**src/rtl/mem_pkg.sv**
```systemverilog
// Shared definitions for the memory port and the CPU controller that drives it.
package mem_pkg;

   localparam int ADDR_W = 9;
   localparam int DATA_W = 16;

   // mem_cmd encodings; 2'b11 is treated as no command
   localparam logic [1:0] MNONE  = 2'b00;
   localparam logic [1:0] MREAD  = 2'b01;
   localparam logic [1:0] MWRITE = 2'b10;

   typedef enum logic [1:0] {
      IDLE = 2'b00,
      REQ  = 2'b01,
      DONE = 2'b10
   } acc_state_t;

   // True only for the two encodings that start a RAM transaction
   function automatic logic is_access(input logic [1:0] cmd);
      return (cmd == MREAD) || (cmd == MWRITE);
   endfunction

endpackage

```
**src/rtl/mem_port_hs.sv**
```systemverilog
// Memory access handshake: access FSM, registered RAM request, read data capture.
// Optional request timeout compiled in with MEM_PORT_TIMEOUT_EN.
//
//  state | meaning
//  ------+-----------------------------------------------------------
//  IDLE  | no access; a READ/WRITE command latches a request
//  REQ   | ram_req high, request fields frozen, waiting for ram_ack
//  DONE  | one bubble cycle, busy low, command ignored
module mem_port_hs
   import mem_pkg::*;
#(
   parameter int TIMEOUT = 16
) (
   input  logic              i_clk,
   input  logic              i_rst_n,
   input  logic [1:0]        i_cmd,
   input  logic [ADDR_W-1:0] i_addr,
   input  logic [DATA_W-1:0] i_wdata,
   input  logic [DATA_W-1:0] i_ram_rdata,
   input  logic              i_ram_ack,
   output logic              o_busy,
   output logic              o_err,
   output logic [DATA_W-1:0] o_mdata,
   output logic              o_ram_req,
   output logic              o_ram_we,
   output logic [ADDR_W-1:0] o_ram_addr,
   output logic [DATA_W-1:0] o_ram_wdata
);

   acc_state_t        r_state;
   acc_state_t        w_state_nxt;
   logic              w_issue;
   logic              w_capture;
   logic              w_abort;
   logic              w_tmo_hit;

   logic              r_ram_req;
   logic              r_ram_we;
   logic [ADDR_W-1:0] r_ram_addr;
   logic [DATA_W-1:0] r_ram_wdata;
   logic [DATA_W-1:0] r_mdata;

   // State register
   always_ff @(posedge i_clk) begin
      if (!i_rst_n) begin
         r_state <= IDLE;
      end else begin
         r_state <= w_state_nxt;
      end
   end

   // Next state, stall and datapath strobes; an ack wins over a same-cycle timeout
   always_comb begin
      w_state_nxt = r_state;
      o_busy      = 1'b0;
      w_issue     = 1'b0;
      w_capture   = 1'b0;
      w_abort     = 1'b0;
      case (r_state)
         IDLE: begin
            if (is_access(i_cmd)) begin
               o_busy      = 1'b1;
               w_issue     = 1'b1;
               w_state_nxt = REQ;
            end
         end
         REQ: begin
            o_busy = 1'b1;
            if (i_ram_ack) begin
               w_capture   = !r_ram_we;
               w_state_nxt = DONE;
            end else if (w_tmo_hit) begin
               w_abort     = 1'b1;
               w_state_nxt = DONE;
            end
         end
         DONE: begin
            w_state_nxt = IDLE;
         end
         default: begin
            w_state_nxt = IDLE;
         end
      endcase
   end

   // Request fields are captured once at issue and stay frozen through REQ
   always_ff @(posedge i_clk) begin
      if (!i_rst_n) begin
         r_ram_req   <= 1'b0;
         r_ram_we    <= 1'b0;
         r_ram_addr  <= '0;
         r_ram_wdata <= '0;
         r_mdata     <= '0;
      end else begin
         if (w_issue) begin
            r_ram_req   <= 1'b1;
            r_ram_we    <= (i_cmd == MWRITE);
            r_ram_addr  <= i_addr;
            r_ram_wdata <= i_wdata;
         end else if ((r_state == REQ) && (i_ram_ack || w_abort)) begin
            r_ram_req <= 1'b0;
         end
         if (w_capture) begin
            r_mdata <= i_ram_rdata;
         end
      end
   end

`ifdef MEM_PORT_TIMEOUT_EN
   localparam int TMR_W = $clog2(TIMEOUT + 1);

   logic [TMR_W-1:0] r_tmr;
   logic             r_err;

   // Down-counter loaded at issue; terminal count in REQ aborts the access
   always_ff @(posedge i_clk) begin
      if (!i_rst_n) begin
         r_tmr <= '0;
         r_err <= 1'b0;
      end else begin
         if (w_issue) begin
            r_tmr <= TMR_W'(TIMEOUT - 1);
         end else if ((r_state == REQ) && (r_tmr != '0)) begin
            r_tmr <= r_tmr - TMR_W'(1);
         end
         if (w_abort) begin
            r_err <= 1'b1;
         end
      end
   end

   assign w_tmo_hit = (r_tmr == '0);
   assign o_err     = r_err;
`else
   // TIMEOUT has no effect in this build; REQ waits for the ack forever
   if (TIMEOUT < 1) begin : g_timeout_unused
   end

   assign w_tmo_hit = 1'b0;
   assign o_err     = 1'b0;
`endif

   assign o_mdata     = r_mdata;
   assign o_ram_req   = r_ram_req;
   assign o_ram_we    = r_ram_we;
   assign o_ram_addr  = r_ram_addr;
   assign o_ram_wdata = r_ram_wdata;

endmodule

```
**src/rtl/mem_port.sv**
```systemverilog
// Memory port stage below the CPU controller: PC, IR, data address and address mux,
// with the RAM handshake in mem_port_hs. MEM_PORT_TIMEOUT_EN enables the REQ timeout.
module mem_port
   import mem_pkg::*;
#(
   parameter logic [ADDR_W-1:0] RESET_PC = 9'd0,
   parameter int                TIMEOUT  = 16
) (
   input  logic              clk,
   input  logic              reset,
   input  logic              load_pc,
   input  logic              reset_pc,
   input  logic              load_ir,
   input  logic              addr_sel,
   input  logic              load_addr,
   input  logic [1:0]        mem_cmd,
   input  logic [DATA_W-1:0] datapath_out,
   output logic [ADDR_W-1:0] pc,
   output logic [DATA_W-1:0] ir,
   output logic [DATA_W-1:0] mdata,
   output logic [ADDR_W-1:0] mem_addr,
   output logic              busy,
   output logic              err,
   output logic              ram_req,
   output logic              ram_we,
   output logic [ADDR_W-1:0] ram_addr,
   output logic [DATA_W-1:0] ram_wdata,
   input  logic [DATA_W-1:0] ram_rdata,
   input  logic              ram_ack
);

   logic [ADDR_W-1:0] r_pc;
   logic [DATA_W-1:0] r_ir;
   logic [ADDR_W-1:0] r_data_addr;
   logic              w_busy;
   logic [DATA_W-1:0] w_mdata;

   // Program counter; reset_pc overrides load_pc, increment wraps at 512
   always_ff @(posedge clk) begin
      if (!reset) begin
         r_pc <= RESET_PC;
      end else if (reset_pc) begin
         r_pc <= RESET_PC;
      end else if (load_pc) begin
         r_pc <= r_pc + 9'd1;
      end
   end

   // Data address and instruction register; IR only fetches once the access is over
   always_ff @(posedge clk) begin
      if (!reset) begin
         r_data_addr <= '0;
         r_ir        <= '0;
      end else begin
         if (load_addr) begin
            r_data_addr <= datapath_out[ADDR_W-1:0];
         end
         if (load_ir && !w_busy) begin
            r_ir <= w_mdata;
         end
      end
   end

   assign mem_addr = addr_sel ? r_pc : r_data_addr;

   mem_port_hs #(
      .TIMEOUT (TIMEOUT)
   ) u_hs (
      .i_clk       (clk),
      .i_rst_n     (reset),
      .i_cmd       (mem_cmd),
      .i_addr      (mem_addr),
      .i_wdata     (datapath_out),
      .i_ram_rdata (ram_rdata),
      .i_ram_ack   (ram_ack),
      .o_busy      (w_busy),
      .o_err       (err),
      .o_mdata     (w_mdata),
      .o_ram_req   (ram_req),
      .o_ram_we    (ram_we),
      .o_ram_addr  (ram_addr),
      .o_ram_wdata (ram_wdata)
   );

   assign pc    = r_pc;
   assign ir    = r_ir;
   assign mdata = w_mdata;
   assign busy  = w_busy;

endmodule

```
**config.mk**
```make
export PLATFORM = ihp-sg13g2
export DESIGN_NAME = mem_port
export DESIGN_NICKNAME = d
export VERILOG_FILES = /design/src/rtl/mem_pkg.sv /design/src/rtl/mem_port_hs.sv /design/src/rtl/mem_port.sv
export SDC_FILE = /design/constraint.sdc
export NUM_CORES = 1
export LEC_CHECK = 0
export ABC_AREA = 1
export BUFFER_PORTS_ARGS = -buffer_cell sg13g2_buf_2
export CORE_UTILIZATION = 55
export DETAILED_ROUTE_END_ITERATION = 6
export HOLD_SLACK_MARGIN = 0.12
export PLACE_DENSITY = 0.89
export SYNTH_ARGS = -nofsm -noshare
export SYNTH_HDL_FRONTEND = slang
export SYNTH_SLANG_ARGS = --single-unit
```
**constraint.sdc**
```tcl
create_clock -name clk -period 1.46 [get_ports clk]
set_input_delay 0.146 -clock clk [delete_from_list [all_inputs] [get_ports clk]]
set_output_delay 0.146 -clock clk [all_outputs]
set_load 0.02 [all_outputs]
```
**ihp-sg13g2_excerpts/config.mk**
```make
# From ihp-sg13g2/config.mk (excerpt)
# The design's config.mk overrides what is set with ?=.
export DONT_USE_CELLS += \
sg13g2_lgcp_1 \
sg13g2_sighold \
sg13g2_slgcp_1 \
sg13g2_dfrbp_2
export CORE_MARGIN ?= 17.5
export PLACE_DENSITY ?= 0.65
export MIN_ROUTING_LAYER    ?= Metal2
export MAX_ROUTING_LAYER    ?= Metal5
```
**ihp-sg13g2_excerpts/tech.lef**
```lef
# From ihp-sg13g2/lef/sg13g2_tech.lef (excerpt)
LAYER Metal1
  TYPE ROUTING ;
  DIRECTION HORIZONTAL ;
  PITCH 0.42 ;
  WIDTH 0.16 ;
END Metal1
LAYER Metal2
  TYPE ROUTING ;
  DIRECTION VERTICAL ;
  PITCH 0.48 ;
  WIDTH 0.20 ;
END Metal2
LAYER Metal3
  TYPE ROUTING ;
  DIRECTION HORIZONTAL ;
  PITCH 0.42 ;
  WIDTH 0.20 ;
END Metal3
LAYER Metal4
  TYPE ROUTING ;
  DIRECTION VERTICAL ;
  PITCH 0.48 ;
  WIDTH 0.20 ;
END Metal4
LAYER Metal5
  TYPE ROUTING ;
  DIRECTION HORIZONTAL ;
  PITCH 0.42 ;
  WIDTH 0.20 ;
END Metal5
# From ihp-sg13g2/lef/sg13g2_stdcell.lef (excerpt)
SITE CoreSite
  CLASS CORE ;
  SIZE 0.48 BY 3.78 ;
END CoreSite
```
**ihp-sg13g2_excerpts/setRC.tcl**
```tcl
# From ihp-sg13g2/setRC.tcl (excerpt)
# kohm/um and pF/um, for estimates until the routed wires are extracted.
set_layer_rc -layer Metal2 -resistance 2.53519E-03 -capacitance 1.69121E-04
set_layer_rc -layer Metal3 -resistance 1.54329E-03 -capacitance 1.82832E-04
set_layer_rc -layer Metal4 -resistance 6.31424E-04 -capacitance 1.66454E-04
set_layer_rc -layer Metal5 -resistance 6.84051E-04 -capacitance 8.57431E-05
set_wire_rc -signal -resistance 2.07259E-03 -capacitance 1.73072E-04
set_wire_rc -clock -resistance 2.48603E-03 -capacitance 1.44812E-04
```
**ihp-sg13g2_excerpts/cells.lib**
```liberty
/* Excerpt of the cell library that the flow read, with its values unchanged. Cells: for some kinds
   of gate, the type with the most total area after synthesis of the first run. Some cells of the
   worst setup path after layout of the first run are included. Some of that path's arcs have their
   delay table, with only the index points near the path's slews and loads. Further tables are
   examples, with their first few index points only. Other cells, attributes and tables are omitted.
   */
/* ihp-sg13g2/lib/sg13g2_stdcell_typ_1p20V_25C.lib */
library (sg13g2_stdcell_typ_1p20V_25C) {
  delay_model : table_lookup;
  capacitive_load_unit (1,pf);
  leakage_power_unit : "1pW";
  time_unit : "1ns";
  voltage_unit : "1V";
  nom_temperature : 25;
  nom_voltage : 1.2;
  operating_conditions (sg13g2_stdcell_typ_1p20V_25C) {
    process : 1;
    temperature : 25;
    voltage : 1.2;
  }
  power_lut_template (POWER_7x7ds1) {
    variable_1 : input_transition_time;
    variable_2 : total_output_net_capacitance;
  }
  lu_table_template (TIMING_DELAY_7x7ds1) {
    variable_1 : input_net_transition;
    variable_2 : total_output_net_capacitance;
  }
  power_lut_template (passive_POWER_7x1ds1) {
    variable_1 : input_transition_time;
  }
  cell (sg13g2_a21oi_1) {
    area : 9.072;
    cell_leakage_power : 114.477;
    pin (Y) {
      direction : "output";
      function : "!((A1*A2)+B1)";
    }
    pin (A1) {
      direction : "input";
      capacitance : 0.00301392;
      rise_capacitance : 0.00298592;
      fall_capacitance : 0.00304192;
    }
    pin (A2) {
      direction : "input";
      capacitance : 0.00304949;
      rise_capacitance : 0.00309582;
      fall_capacitance : 0.00300316;
    }
    pin (B1) {
      direction : "input";
      capacitance : 0.00287829;
      rise_capacitance : 0.0029488;
      fall_capacitance : 0.00280779;
    }
  }
  cell (sg13g2_buf_2) {
    area : 9.072;
    pin (X) {
      direction : "output";
      function : "A";
      timing () {
        related_pin : "A";
        timing_sense : positive_unate;
        timing_type : combinational;
        cell_rise (TIMING_DELAY_7x7ds1) {
          index_1 ("0.0186, 0.0966");
          index_2 ("0.001, 0.0468");
          values ( \
            "0.0560683, 0.126202", \
            "0.0935084, 0.164723" \
          );
        }
      }
    }
    pin (A) {
      direction : "input";
      capacitance : 0.00261926;
      rise_capacitance : 0.002663;
      fall_capacitance : 0.00257552;
    }
  }
  cell (sg13g2_dfrbpq_1) {
    area : 48.9888;
    cell_leakage_power : 510.516;
    pin (Q) {
      direction : "output";
      function : "IQ";
    }
    pin (CLK) {
      direction : "input";
      capacitance : 0.00276968;
      rise_capacitance : 0.00296935;
      fall_capacitance : 0.00253673;
      internal_power () {
        rise_power (passive_POWER_7x1ds1) {
          index_1 ("0.0186, 0.0966, 0.174");
          values ( \
            "0.0110468, 0.0106605, 0.0106869" \
          );
        }
      }
    }
    pin (D) {
      direction : "input";
      capacitance : 0.00141962;
      rise_capacitance : 0.00140953;
      fall_capacitance : 0.00142972;
    }
    pin (RESET_B) {
      direction : "input";
      capacitance : 0.00508666;
      rise_capacitance : 0.00509659;
      fall_capacitance : 0.00507838;
    }
    ff (IQ,IQN) {
      clear : "RESET_B'";
      clocked_on : "CLK";
      next_state : "D";
    }
  }
  cell (sg13g2_dlygate4sd3_1) {
    area : 16.3296;
    pin (X) {
      direction : "output";
      function : "A";
      timing () {
        related_pin : "A";
        timing_sense : positive_unate;
        timing_type : combinational;
        cell_rise (TIMING_DELAY_7x7ds1) {
          index_1 ("0.0186, 0.0966, 0.174, 0.3294");
          index_2 ("0.001, 0.0234, 0.039");
          values ( \
            "0.345051, 0.422955, 0.467798", \
            "0.385669, 0.463611, 0.508373", \
            "0.415674, 0.493533, 0.53849", \
            "0.461351, 0.539393, 0.584227" \
          );
        }
      }
    }
    pin (A) {
      direction : "input";
      capacitance : 0.00150175;
      rise_capacitance : 0.00148316;
      fall_capacitance : 0.00152035;
    }
  }
  cell (sg13g2_inv_1) {
    area : 5.4432;
    cell_leakage_power : 63.0032;
    pin (Y) {
      direction : "output";
      function : "!(A)";
      timing () {
        related_pin : "A";
        timing_sense : negative_unate;
        timing_type : combinational;
        cell_fall (TIMING_DELAY_7x7ds1) {
          index_1 ("0.0186, 0.0966, 0.174, 0.3294");
          index_2 ("0.0234, 0.039");
          values ( \
            "0.0721482, 0.106608", \
            "0.11785, 0.155482", \
            "0.151895, 0.196172", \
            "0.20284, 0.259958" \
          );
        }
      }
    }
    pin (A) {
      direction : "input";
      capacitance : 0.00286745;
      rise_capacitance : 0.0029192;
      fall_capacitance : 0.00281571;
    }
  }
  cell (sg13g2_nor2_1) {
    area : 7.2576;
    pin (Y) {
      direction : "output";
      function : "!(A+B)";
      timing () {
        related_pin : "B";
        timing_sense : negative_unate;
        timing_type : combinational;
        cell_rise (TIMING_DELAY_7x7ds1) {
          index_1 ("0.0186, 0.0966");
          index_2 ("0.001, 0.0234");
          values ( \
            "0.0354437, 0.167884", \
            "0.0583183, 0.203188" \
          );
        }
      }
    }
    pin (A) {
      direction : "input";
      capacitance : 0.00304068;
      rise_capacitance : 0.00301218;
      fall_capacitance : 0.00306918;
    }
    pin (B) {
      direction : "input";
      capacitance : 0.00291906;
      rise_capacitance : 0.00299277;
      fall_capacitance : 0.00284534;
    }
  }
  cell (sg13g2_nor3_1) {
    area : 9.072;
    pin (Y) {
      direction : "output";
      function : "!(A+B+C)";
      timing () {
        related_pin : "C";
        timing_sense : negative_unate;
        timing_type : combinational;
        cell_rise (TIMING_DELAY_7x7ds1) {
          index_1 ("0.0966, 0.174");
          index_2 ("0.001, 0.0234");
          values ( \
            "0.079928, 0.28532", \
            "0.0963977, 0.315647" \
          );
        }
      }
    }
    pin (A) {
      direction : "input";
      capacitance : 0.00301098;
      rise_capacitance : 0.00297013;
      fall_capacitance : 0.00305182;
    }
    pin (B) {
      direction : "input";
      capacitance : 0.00302226;
      rise_capacitance : 0.00301265;
      fall_capacitance : 0.00303188;
    }
    pin (C) {
      direction : "input";
      capacitance : 0.00289876;
      rise_capacitance : 0.00297618;
      fall_capacitance : 0.00282134;
    }
  }
  cell (sg13g2_o21ai_1) {
    area : 9.072;
    cell_leakage_power : 126.64;
    pin (Y) {
      direction : "output";
      function : "!((A1+A2)*B1)";
      internal_power () {
        related_pin : "B1";
        rise_power (POWER_7x7ds1) {
          index_1 ("0.0186, 0.0966, 0.174");
          index_2 ("0.001, 0.0234");
          values ( \
            "0.00172614, 0.00224959", \
            "0.00156982, 0.00200902", \
            "0.00172095, 0.00186158" \
          );
        }
      }
    }
    pin (A1) {
      direction : "input";
      capacitance : 0.00337155;
      rise_capacitance : 0.00346418;
      fall_capacitance : 0.00327892;
    }
    pin (A2) {
      direction : "input";
      capacitance : 0.0033406;
      rise_capacitance : 0.00352754;
      fall_capacitance : 0.00315366;
    }
    pin (B1) {
      direction : "input";
      capacitance : 0.00320963;
      rise_capacitance : 0.00329962;
      fall_capacitance : 0.00311964;
    }
  }
}
```
---- The excerpt's cells in the synthesized netlist of the first run ----
instances and area
  cell              number  area (sq um)
  dfrbpq_1          79      3870.1
  o21ai_1           77      698.5
  a21oi_1           69      626.0
  inv_1             79      430.0
  buf_2             10      90.7
  nor2_1            12      87.1
  nor3_1            7       63.5
  other types (11)  48      410.1
  all cells         381     6276.0

---- Cell delays on the worst setup path of the routed design of the first run ----
Extracted parasitics: loads include the wires, and delays are computed at the effective capacitance, not at the whole load.
start of the path
  kind .................................... input -> register
  arrival at the input port ............... 0.1460 ns
arcs
  cell           pins    edges         wire delay to the input (ns)  slew at the input (ns)  output load (pF)  cell delay (ns)
  dlygate4sd3_1  A to X  rise to rise  0.0000                        0.0001                  0.0036            0.3446
  buf_2          A to X  rise to rise  0.0000                        0.0368                  0.0300            0.1091
  inv_1          A to Y  rise to fall  0.0004                        0.0704                  0.0248            0.1054
  nor2_1         B to Y  fall to rise  0.0002                        0.0870                  0.0162            0.1527
  inv_1          A to Y  rise to fall  0.0002                        0.1537                  0.0338            0.1710
  nor3_1         C to Y  fall to rise  0.0004                        0.1309                  0.0055            0.1301
  dlygate4sd3_1  A to X  rise to rise  0.0000                        0.1198                  0.0057            0.4111
at the end point
  arrival time ............................ 1.5716 ns
  required time ........................... 1.6711 ns
  path slack .............................. 0.0995 ns

==> results.md, run 1 <==
- Status: complete, but fails checks
- Failing checks: max-fanout violations
- Initial Utilization: 57.71%
- RSZ-0062 raised after global routing: no
- Largest family of logic cells by synthesized area: compound AO/OA/AOI/OAI gates
- Global-route Metal2 utilization: 31.17%
- Grt peak-use layer: Metal2
- Pin count of the biggest net entering global routing: 17
- Crit Path Max Fanout: 7
- Routed WL: 15.42 mm
- Crit path max-delay family: buffers and inverters
- Int Power: 4256 uW
- Fmax: 735.0 MHz
- Most frequent cells after synthesis: dfrbpq_1 (79), inv_1 (79), o21ai_1 (77), a21oi_1 (69), nand2_1 (16)
- Setup Viol. Count Final: 0
- Multi-input logic area: 1765 sq um
- Slowest library cell on the worst path: dlygate4sd3_1
- Ports: 121
- R2r setup slk: 0.13 ns
- Crit path DAT: 1.57 ns
- Antenna violations before repair: 0
- DR vias: 3359
- Max-fanout violation count: 1
- Power share of the combinational group: 12.9%
- Synth area leader: dfrbpq_1
- Hold wc startpoint: load_ir
- XOR/XNOR Fraction of Synth Area: 0.2313%
- Area grow syn2layout: 44.15%
- First DRT Iteration DRCs: 285
- Vias in the first global route: 3212
- FILL cells: 402
- Max_slew headroom: 87.50%
- CTS sink cnt: 79
- Post-route cell area: 9047 sq um
- Hold WS: 0.1371 ns
- Sequential share of power: 61.0%
- Setup TNS: 0 ns
- R2r endpoint: u_hs.o_ram_wdata[12]
- Sw Share: 19.38%
- Simple-gate share of the synthesized area: 6.736%
- Core area: 10880 sq um
- Grt total ovfl: 0
- MaxCap Viol Count: 0
- First-pass iteration count of the detailed router: 4
- Worst Clk Skew: 0.003705 ns
- Unique masters post-synth: 18
- Critical path capture point type: flop
- Die Area: 20110 sq um
- Tot GR Track Use: 10.55%
- Clock Latency Late Sink: 0.33 ns
- Root Driver: buf_4
- Compound-gate portion of the synthesized area: 21.10%
- Main synth FF type: dfrbpq_1
- Fin nets: 687
- Crit Path Class: input pin to flop
- Ys Warns: 1
- Proportion of synthesized area in mux cells: 0%
- DP Area: 7958 sq um
- Post-Layout Cell Count: 644
- ANT nets after route: 0
- Placed insts: 584
- Share of layout cells above drive strength 1: 23.14%
- Mean Syn Cell Area: 16.47 sq um
- Register bit total from synthesis: 79
- DR vias/cell: 5.216
- Top cell type's share of synthesized area: 61.67%
- Post-CTS Setup Inserts: 0
- GR Layer Usage Metal3: 13.09%
- ANT cells: 0
- Slew Viols, Final: 0
- Max Buffers Root-to-Sink: 2
- Post-route clock period utilization: 93.18%
- Hold path cells: 3
- CP required: 1.67 ns
- Worst path bufs/invs: 5
- Worst path cell trace: dlygate4sd3_1, buf_2, inv_1, nor2_1, inv_1, nor3_1, dlygate4sd3_1
- Worst Hold Class: input pin to flop
- Cell count after synthesis: 381
- Cell Pwr Density: 583.5 nW/um^2
- Die Width: 141.8 microns
- Cell row count: 27
- Sequential share of the synthesized area: 61.67%
- Final core occ: 83.18%
- Clk pwr share: 26.1%
- Main area contributors after synthesis: dfrbpq_1 (62%), o21ai_1 (11%), a21oi_1 (10%), inv_1 (6.9%), nand2_1 (1.9%)
- Worst slew pin tran: 0.3134 ns
- Net switching power: 1023 uW
- Maximum VDD drop: 9.788 mV
- Drc violations: 0
- Die height: 141.8 microns
- Leakage Power: 0.1869 uW
- Crit-path max cell delay: 0.41 ns
- Fin crit period: 1.360 ns
- Register area: 3870 sq um
- Register clock-pin slew on the reported worst setup and hold paths: 0.03 ns
- Final hold vios: 0
- Final Wtd Congestion: 0.5574
- PortBufs: 119
- CTS tree: built
- # Taps: 0
- Worst r2r path cells: 7
- Min-Delay Endpoint: ir[7]
- R2R Path Start: u_hs.r_state[1]
- Wire per inst: 23.94 microns
- CP startpoint kind: input pin
- Metal4 Usage GRT: 0.09229%
- Post-DP HPWL: 10.86 mm
- Mapped Area: 6276 sq um
- TritonCTS buffer count: 17
- Global-route wire length before repair: 23.11 mm
- H-tree depth: 4
[layer usage]
| metal | up-vias | part of all wire [%] | routed length (microns) |
|---|---|---|---|
| Metal1 | 1734 | - | - |
| Metal4 | 0 | 2.9 | 441 |
| Metal3 | 100 | 35 | 5460 |
| Metal2 | 1525 | 62 | 9516 |
| Metal5 | - | 0 | 0 |
[cell usage in the layout (no fill, tap or decap)]
cell,synthesis,final
nand3_1,3,3
nor3_1,7,7
nand2b_2,1,1
tielo,1,1
buf_8,0,16
dlygate4sd3_1,0,42
nand2_1,16,15
o21ai_1,77,77
buf_1,15,27
nor2b_1,3,3
dfrbpq_1,79,79
buf_2,10,122
nor3_2,1,1
inv_1,79,80
buf_4,0,2
nor2b_2,3,3
nor2_1,12,12
tiehi,1,79
xor2_1,1,1
a21oi_1,69,69
nand2_2,3,4
[power by group through the flow]
stage               sequential [uW]  clock, uW  combinational [uW]
global placement               3240          0                 560
floorplan                      3320          0                 243
global route                   3230       1480                 743
finish                         3220       1380                 680
detailed placement             3250          0                 581
CTS                            3220       1390                 652
[metrics by stage]
| stage | total power (uW) | setup WS (ns) |
|---|---|---|
| 2_1_floorplan | 3568 | 0.4784 |
| 6_report | 5279 | 0.09953 |
| 4_1_cts | 5257 | 0.04624 |
| 5_1_grt | 5452 | 0.03156 |
| 3_3_place_gp | 3801 | 0.2554 |
| 3_5_place_dp | 3829 | 0.1861 |
[cell type report]
cell class,instances,area share (%)
inverters,79,4.753
tie cells,80,6.418
flip-flops and latches,79,42.78
repair buffers,192,22.14
clock inverters,1,0.06017
multi-input cells,196,19.51
clock buffers,17,4.332
[worst max-delay path by stage]
stage | startpoint | endpoint | slack [ns] | cells after the start
finish | reset | pc[0] | 0.1 | 7
detailed placement | mem_cmd[1] | ir[5] | 0.19 | 7
floorplan | pc[0] | pc[8] | 0.48 | 7
global placement | mem_cmd[1] | ir[2] | 0.26 | 7
global route | u_hs.r_state[1] | u_hs.o_ram_wdata[12] | 0.03 | 7
CTS | u_hs.r_state[1] | u_hs.o_ram_wdata[12] | 0.05 | 7
[what timing repair did]
action | 4_1_cts | 5_1_grt
resized for setup | 0 | 2
hold buffers | 40 | 2
setup endpoints to repair | 0 | 1
hold endpoints to repair | 51 | 1
[sequential cells by signal, indices dropped and copies added (netlist names)]
register and count:
u_hs.o_ram_addr 9, u_hs.o_mdata 16, u_hs.o_ram_wdata 16, u_hs.r_state 2
r_data_addr 9, u_hs.o_ram_req 1, u_hs.o_ram_we 1, pc 9
ir 16
[tightest hold or removal path, stage by stage]
cell     delay (ns)
buf_2          0.06
nand3_1        0.13
a21oi_1        0.09
[logic make-up after synthesis]
family                    count (synthesis)
AOI/OAI and AO/OA                       146
buffers and inverters                   104
DFF                                      79
and+or+nand+nor                          49
other                                     2
xor gates and xnor gates                  1
(Power assumes the default switching activity.)
==> inputs of run 2 (changes only) <==
Settings changed: CORE_UTILIZATION 55 to 51, PLACE_DENSITY 0.89 to 0.83.
Clock period 1.46 ns to 1.5 ns, I/O delays scaled along.
==> results.md, run 2 (synthesis gave the netlist of run 1 again) <==
- DR vias/cell: 5.081 (-2.6%)
- First DRT Iteration DRCs: 200 (-30%)
- Post-Layout Cell Count: 644 (unchanged)
- Failing checks: max-fanout violations
- Fmax: 774.0 MHz
- H-tree depth: 4 (unchanged)
- CTS tree: built
- Setup TNS: 0 ns (unchanged)
- Leakage Power: 0.2341 uW (+25%)
- Post-CTS Hold Fix Bufs: 41 (+2.5%)
- Critical path capture point type: flop
- Pin count of the biggest net entering global routing: 17 (unchanged)
- Grt total ovfl: 0 (unchanged)
- Power, Total: 5093 uW (-3.5%)
- Die Width: 145.9 microns (+2.9%)
- Initial Utilization: 53.71% (-4.0 points)
- Min-Delay Endpoint: ir[12]
- Worst r2r path cells: 7 (unchanged)
- CP startpoint kind: input pin
- Setup Viol. Count Final: 0 (unchanged)
- DR vias: 3272 (-2.6%)
- Crit Path Class: input pin to flop
- Final hold vios: 0 (unchanged)
- Worst Hold Class: input pin to flop
- PortBufs: 119 (unchanged)
- Cell row count: 28 (+3.7%)
- Routed wl Metal4: 462 microns (+4.8%)
- Max Buffers Root-to-Sink: 2 (unchanged)
- ANT nets after route: 0 (unchanged)
- Wire per inst: 21.70 microns (-9.4%)
- CP required: 1.71 ns (+0.04 ns)
- Most common cell after layout, fill and taps aside: buf_2
- TritonCTS buffer count: 17 (unchanged)
- Drc violations: 0 (unchanged)
- First-pass iteration count of the detailed router: 4 (unchanged)
- Register clock-pin slew on the reported worst setup and hold paths: 0.03 ns (about the same)
- MaxCap Viol Count: 0 (unchanged)
- Cts repair resizes: 0 (unchanged)
- Root Driver: buf_4
- Cell Pwr Density: 564.4 nW/um^2 (-3.3%)
- Ports: 121 (unchanged)
- Final Wtd Congestion: 0.5734 (+2.9%)
- Placed insts: 585 (+0.17%)
- Crit path DAT: 1.50 ns (-0.07 ns)
- Post-CTS Setup Inserts: 0 (unchanged)
- Maximum VDD drop: 5.679 mV (-42%)
- Worst slew pin tran: 0.2576 ns (-0.05577 ns)
- Hold WS: 0.1763 ns (+0.03920 ns)
- Slew Viols, Final: 0 (unchanged)
- Vias in the first global route: 3279 (+2.1%)
- RSZ-0062 raised after global routing: no
- Wl on Metal2: 8.057 mm (-15%)
- Global-route wire length before repair: 21.94 mm (-5.1%)
- Max-fanout violation count: 1 (unchanged)
- R2r endpoint: u_hs.o_ram_addr[5]
- Core area: 11680 sq um (+7.4%)
- Tot GR Track Use: 9.185% (-1.4 points)
- Hold path cells: 4 (+1)
- Fin crit period: 1.292 ns
- Crit Path Max Fanout: 8 (+1)
- R2R Path Start: u_hs.r_state[1]
- Post-route clock period utilization: 86.13%
- R2r setup slk: 0.35 ns (+0.22 ns)
- WL Metal3: 5.444 mm (-0.29%)
- Max_slew headroom: 89.73% (+2.2 points)
- CTS sink cnt: 79 (unchanged)
- Most frequent cells in the layout: buf_2 (120), inv_1 (80), dfrbpq_1 (79), tiehi (79), o21ai_1 (77)
- # Taps: 0 (unchanged)
- Clock Latency Late Sink: 0.33 ns (about the same)
- Fin nets: 687 (unchanged)
- Die height: 145.9 microns (+2.9%)
- Share of layout cells above drive strength 1: 22.52% (-0.62 points)
- ANT cells: 0 (unchanged)
- Antenna violations before repair: 0 (unchanged)
- Worst Clk Skew: 0.003304 ns (-0.0004001 ns)
- Routed WL: 13.97 mm (-9.4%)
- Die Area: 21300 sq um (+5.9%)
- Post-DP HPWL: 10.80 mm (-0.59%)
- Area grow syn2layout: 43.77%
- Status: complete, but fails checks
- Hold wc startpoint: load_ir
-- run 2: changes by cell type in the layout (fill, tap and decap cells not counted), sizes merged --
| cell | delta |
|---|---|
| buf | +1 |
| dlygate4sd3 | -1 |
-- run 2: layout make-up --
type	count	area, sq um
Clock buffer	17	391.9
Clock inverter	1	5.443
Fill cell	505	2662
Inverter	79	430.0
Multi-Input combinational cell	196	1762
Sequential cell	79	3870
Tie cell	80	580.6
Timing Repair Buffer	192	1983
-- run 2: power by group --
part | switching, uW | internal [uW]
registers | 60.1 | 3070
clock network | 519 | 805
logic | 378 | 257
total | 957 | 4140
-- run 2: through the flow --
| step | utilization, % | instance area, sq um | worst slack (ns) |
|---|---|---|---|
| after floorplan | - | 6842 | 0.5184 |
| after global placement | 68.09 | 7956 | 0.3380 |
| after detailed placement | 68.09 | 7956 | 0.2770 |
| after CTS | 77.22 | 9023 | 0.2447 |
| after global routing | 77.22 | 9023 | 0.1367 |
| final | 77.22 | 9023 | 0.2080 |
-- run 2: critical path, cell delays in order --
cell and delay (ns):
dlygate4sd3_1 0.36, buf_2 0.12, buf_1 0.14, buf_1 0.20
o21ai_1 0.07, dlygate4sd3_1 0.39, a21oi_1 0.06
-- run 2: layer usage --
metal	share of wire, %	vias up	GRT usage (%)
Metal5	0.064	-	0
Metal4	3.3	4	0.1299
Metal3	39	106	12.50
Metal2	58	1428	25.82
Metal1	-	1734	-
-- run 2: how the worst max path moves through the flow --
stage                     from            endpoint  cells after the start
floorplan                pc[0]               pc[8]                      7
global placement    mem_cmd[1]  u_hs.o_ram_addr[3]                      8
detailed placement  mem_cmd[1]  u_hs.o_ram_addr[5]                      8
CTS                      reset      r_data_addr[7]                      7
global route             reset      r_data_addr[7]                      7
finish                   reset      r_data_addr[7]                      7
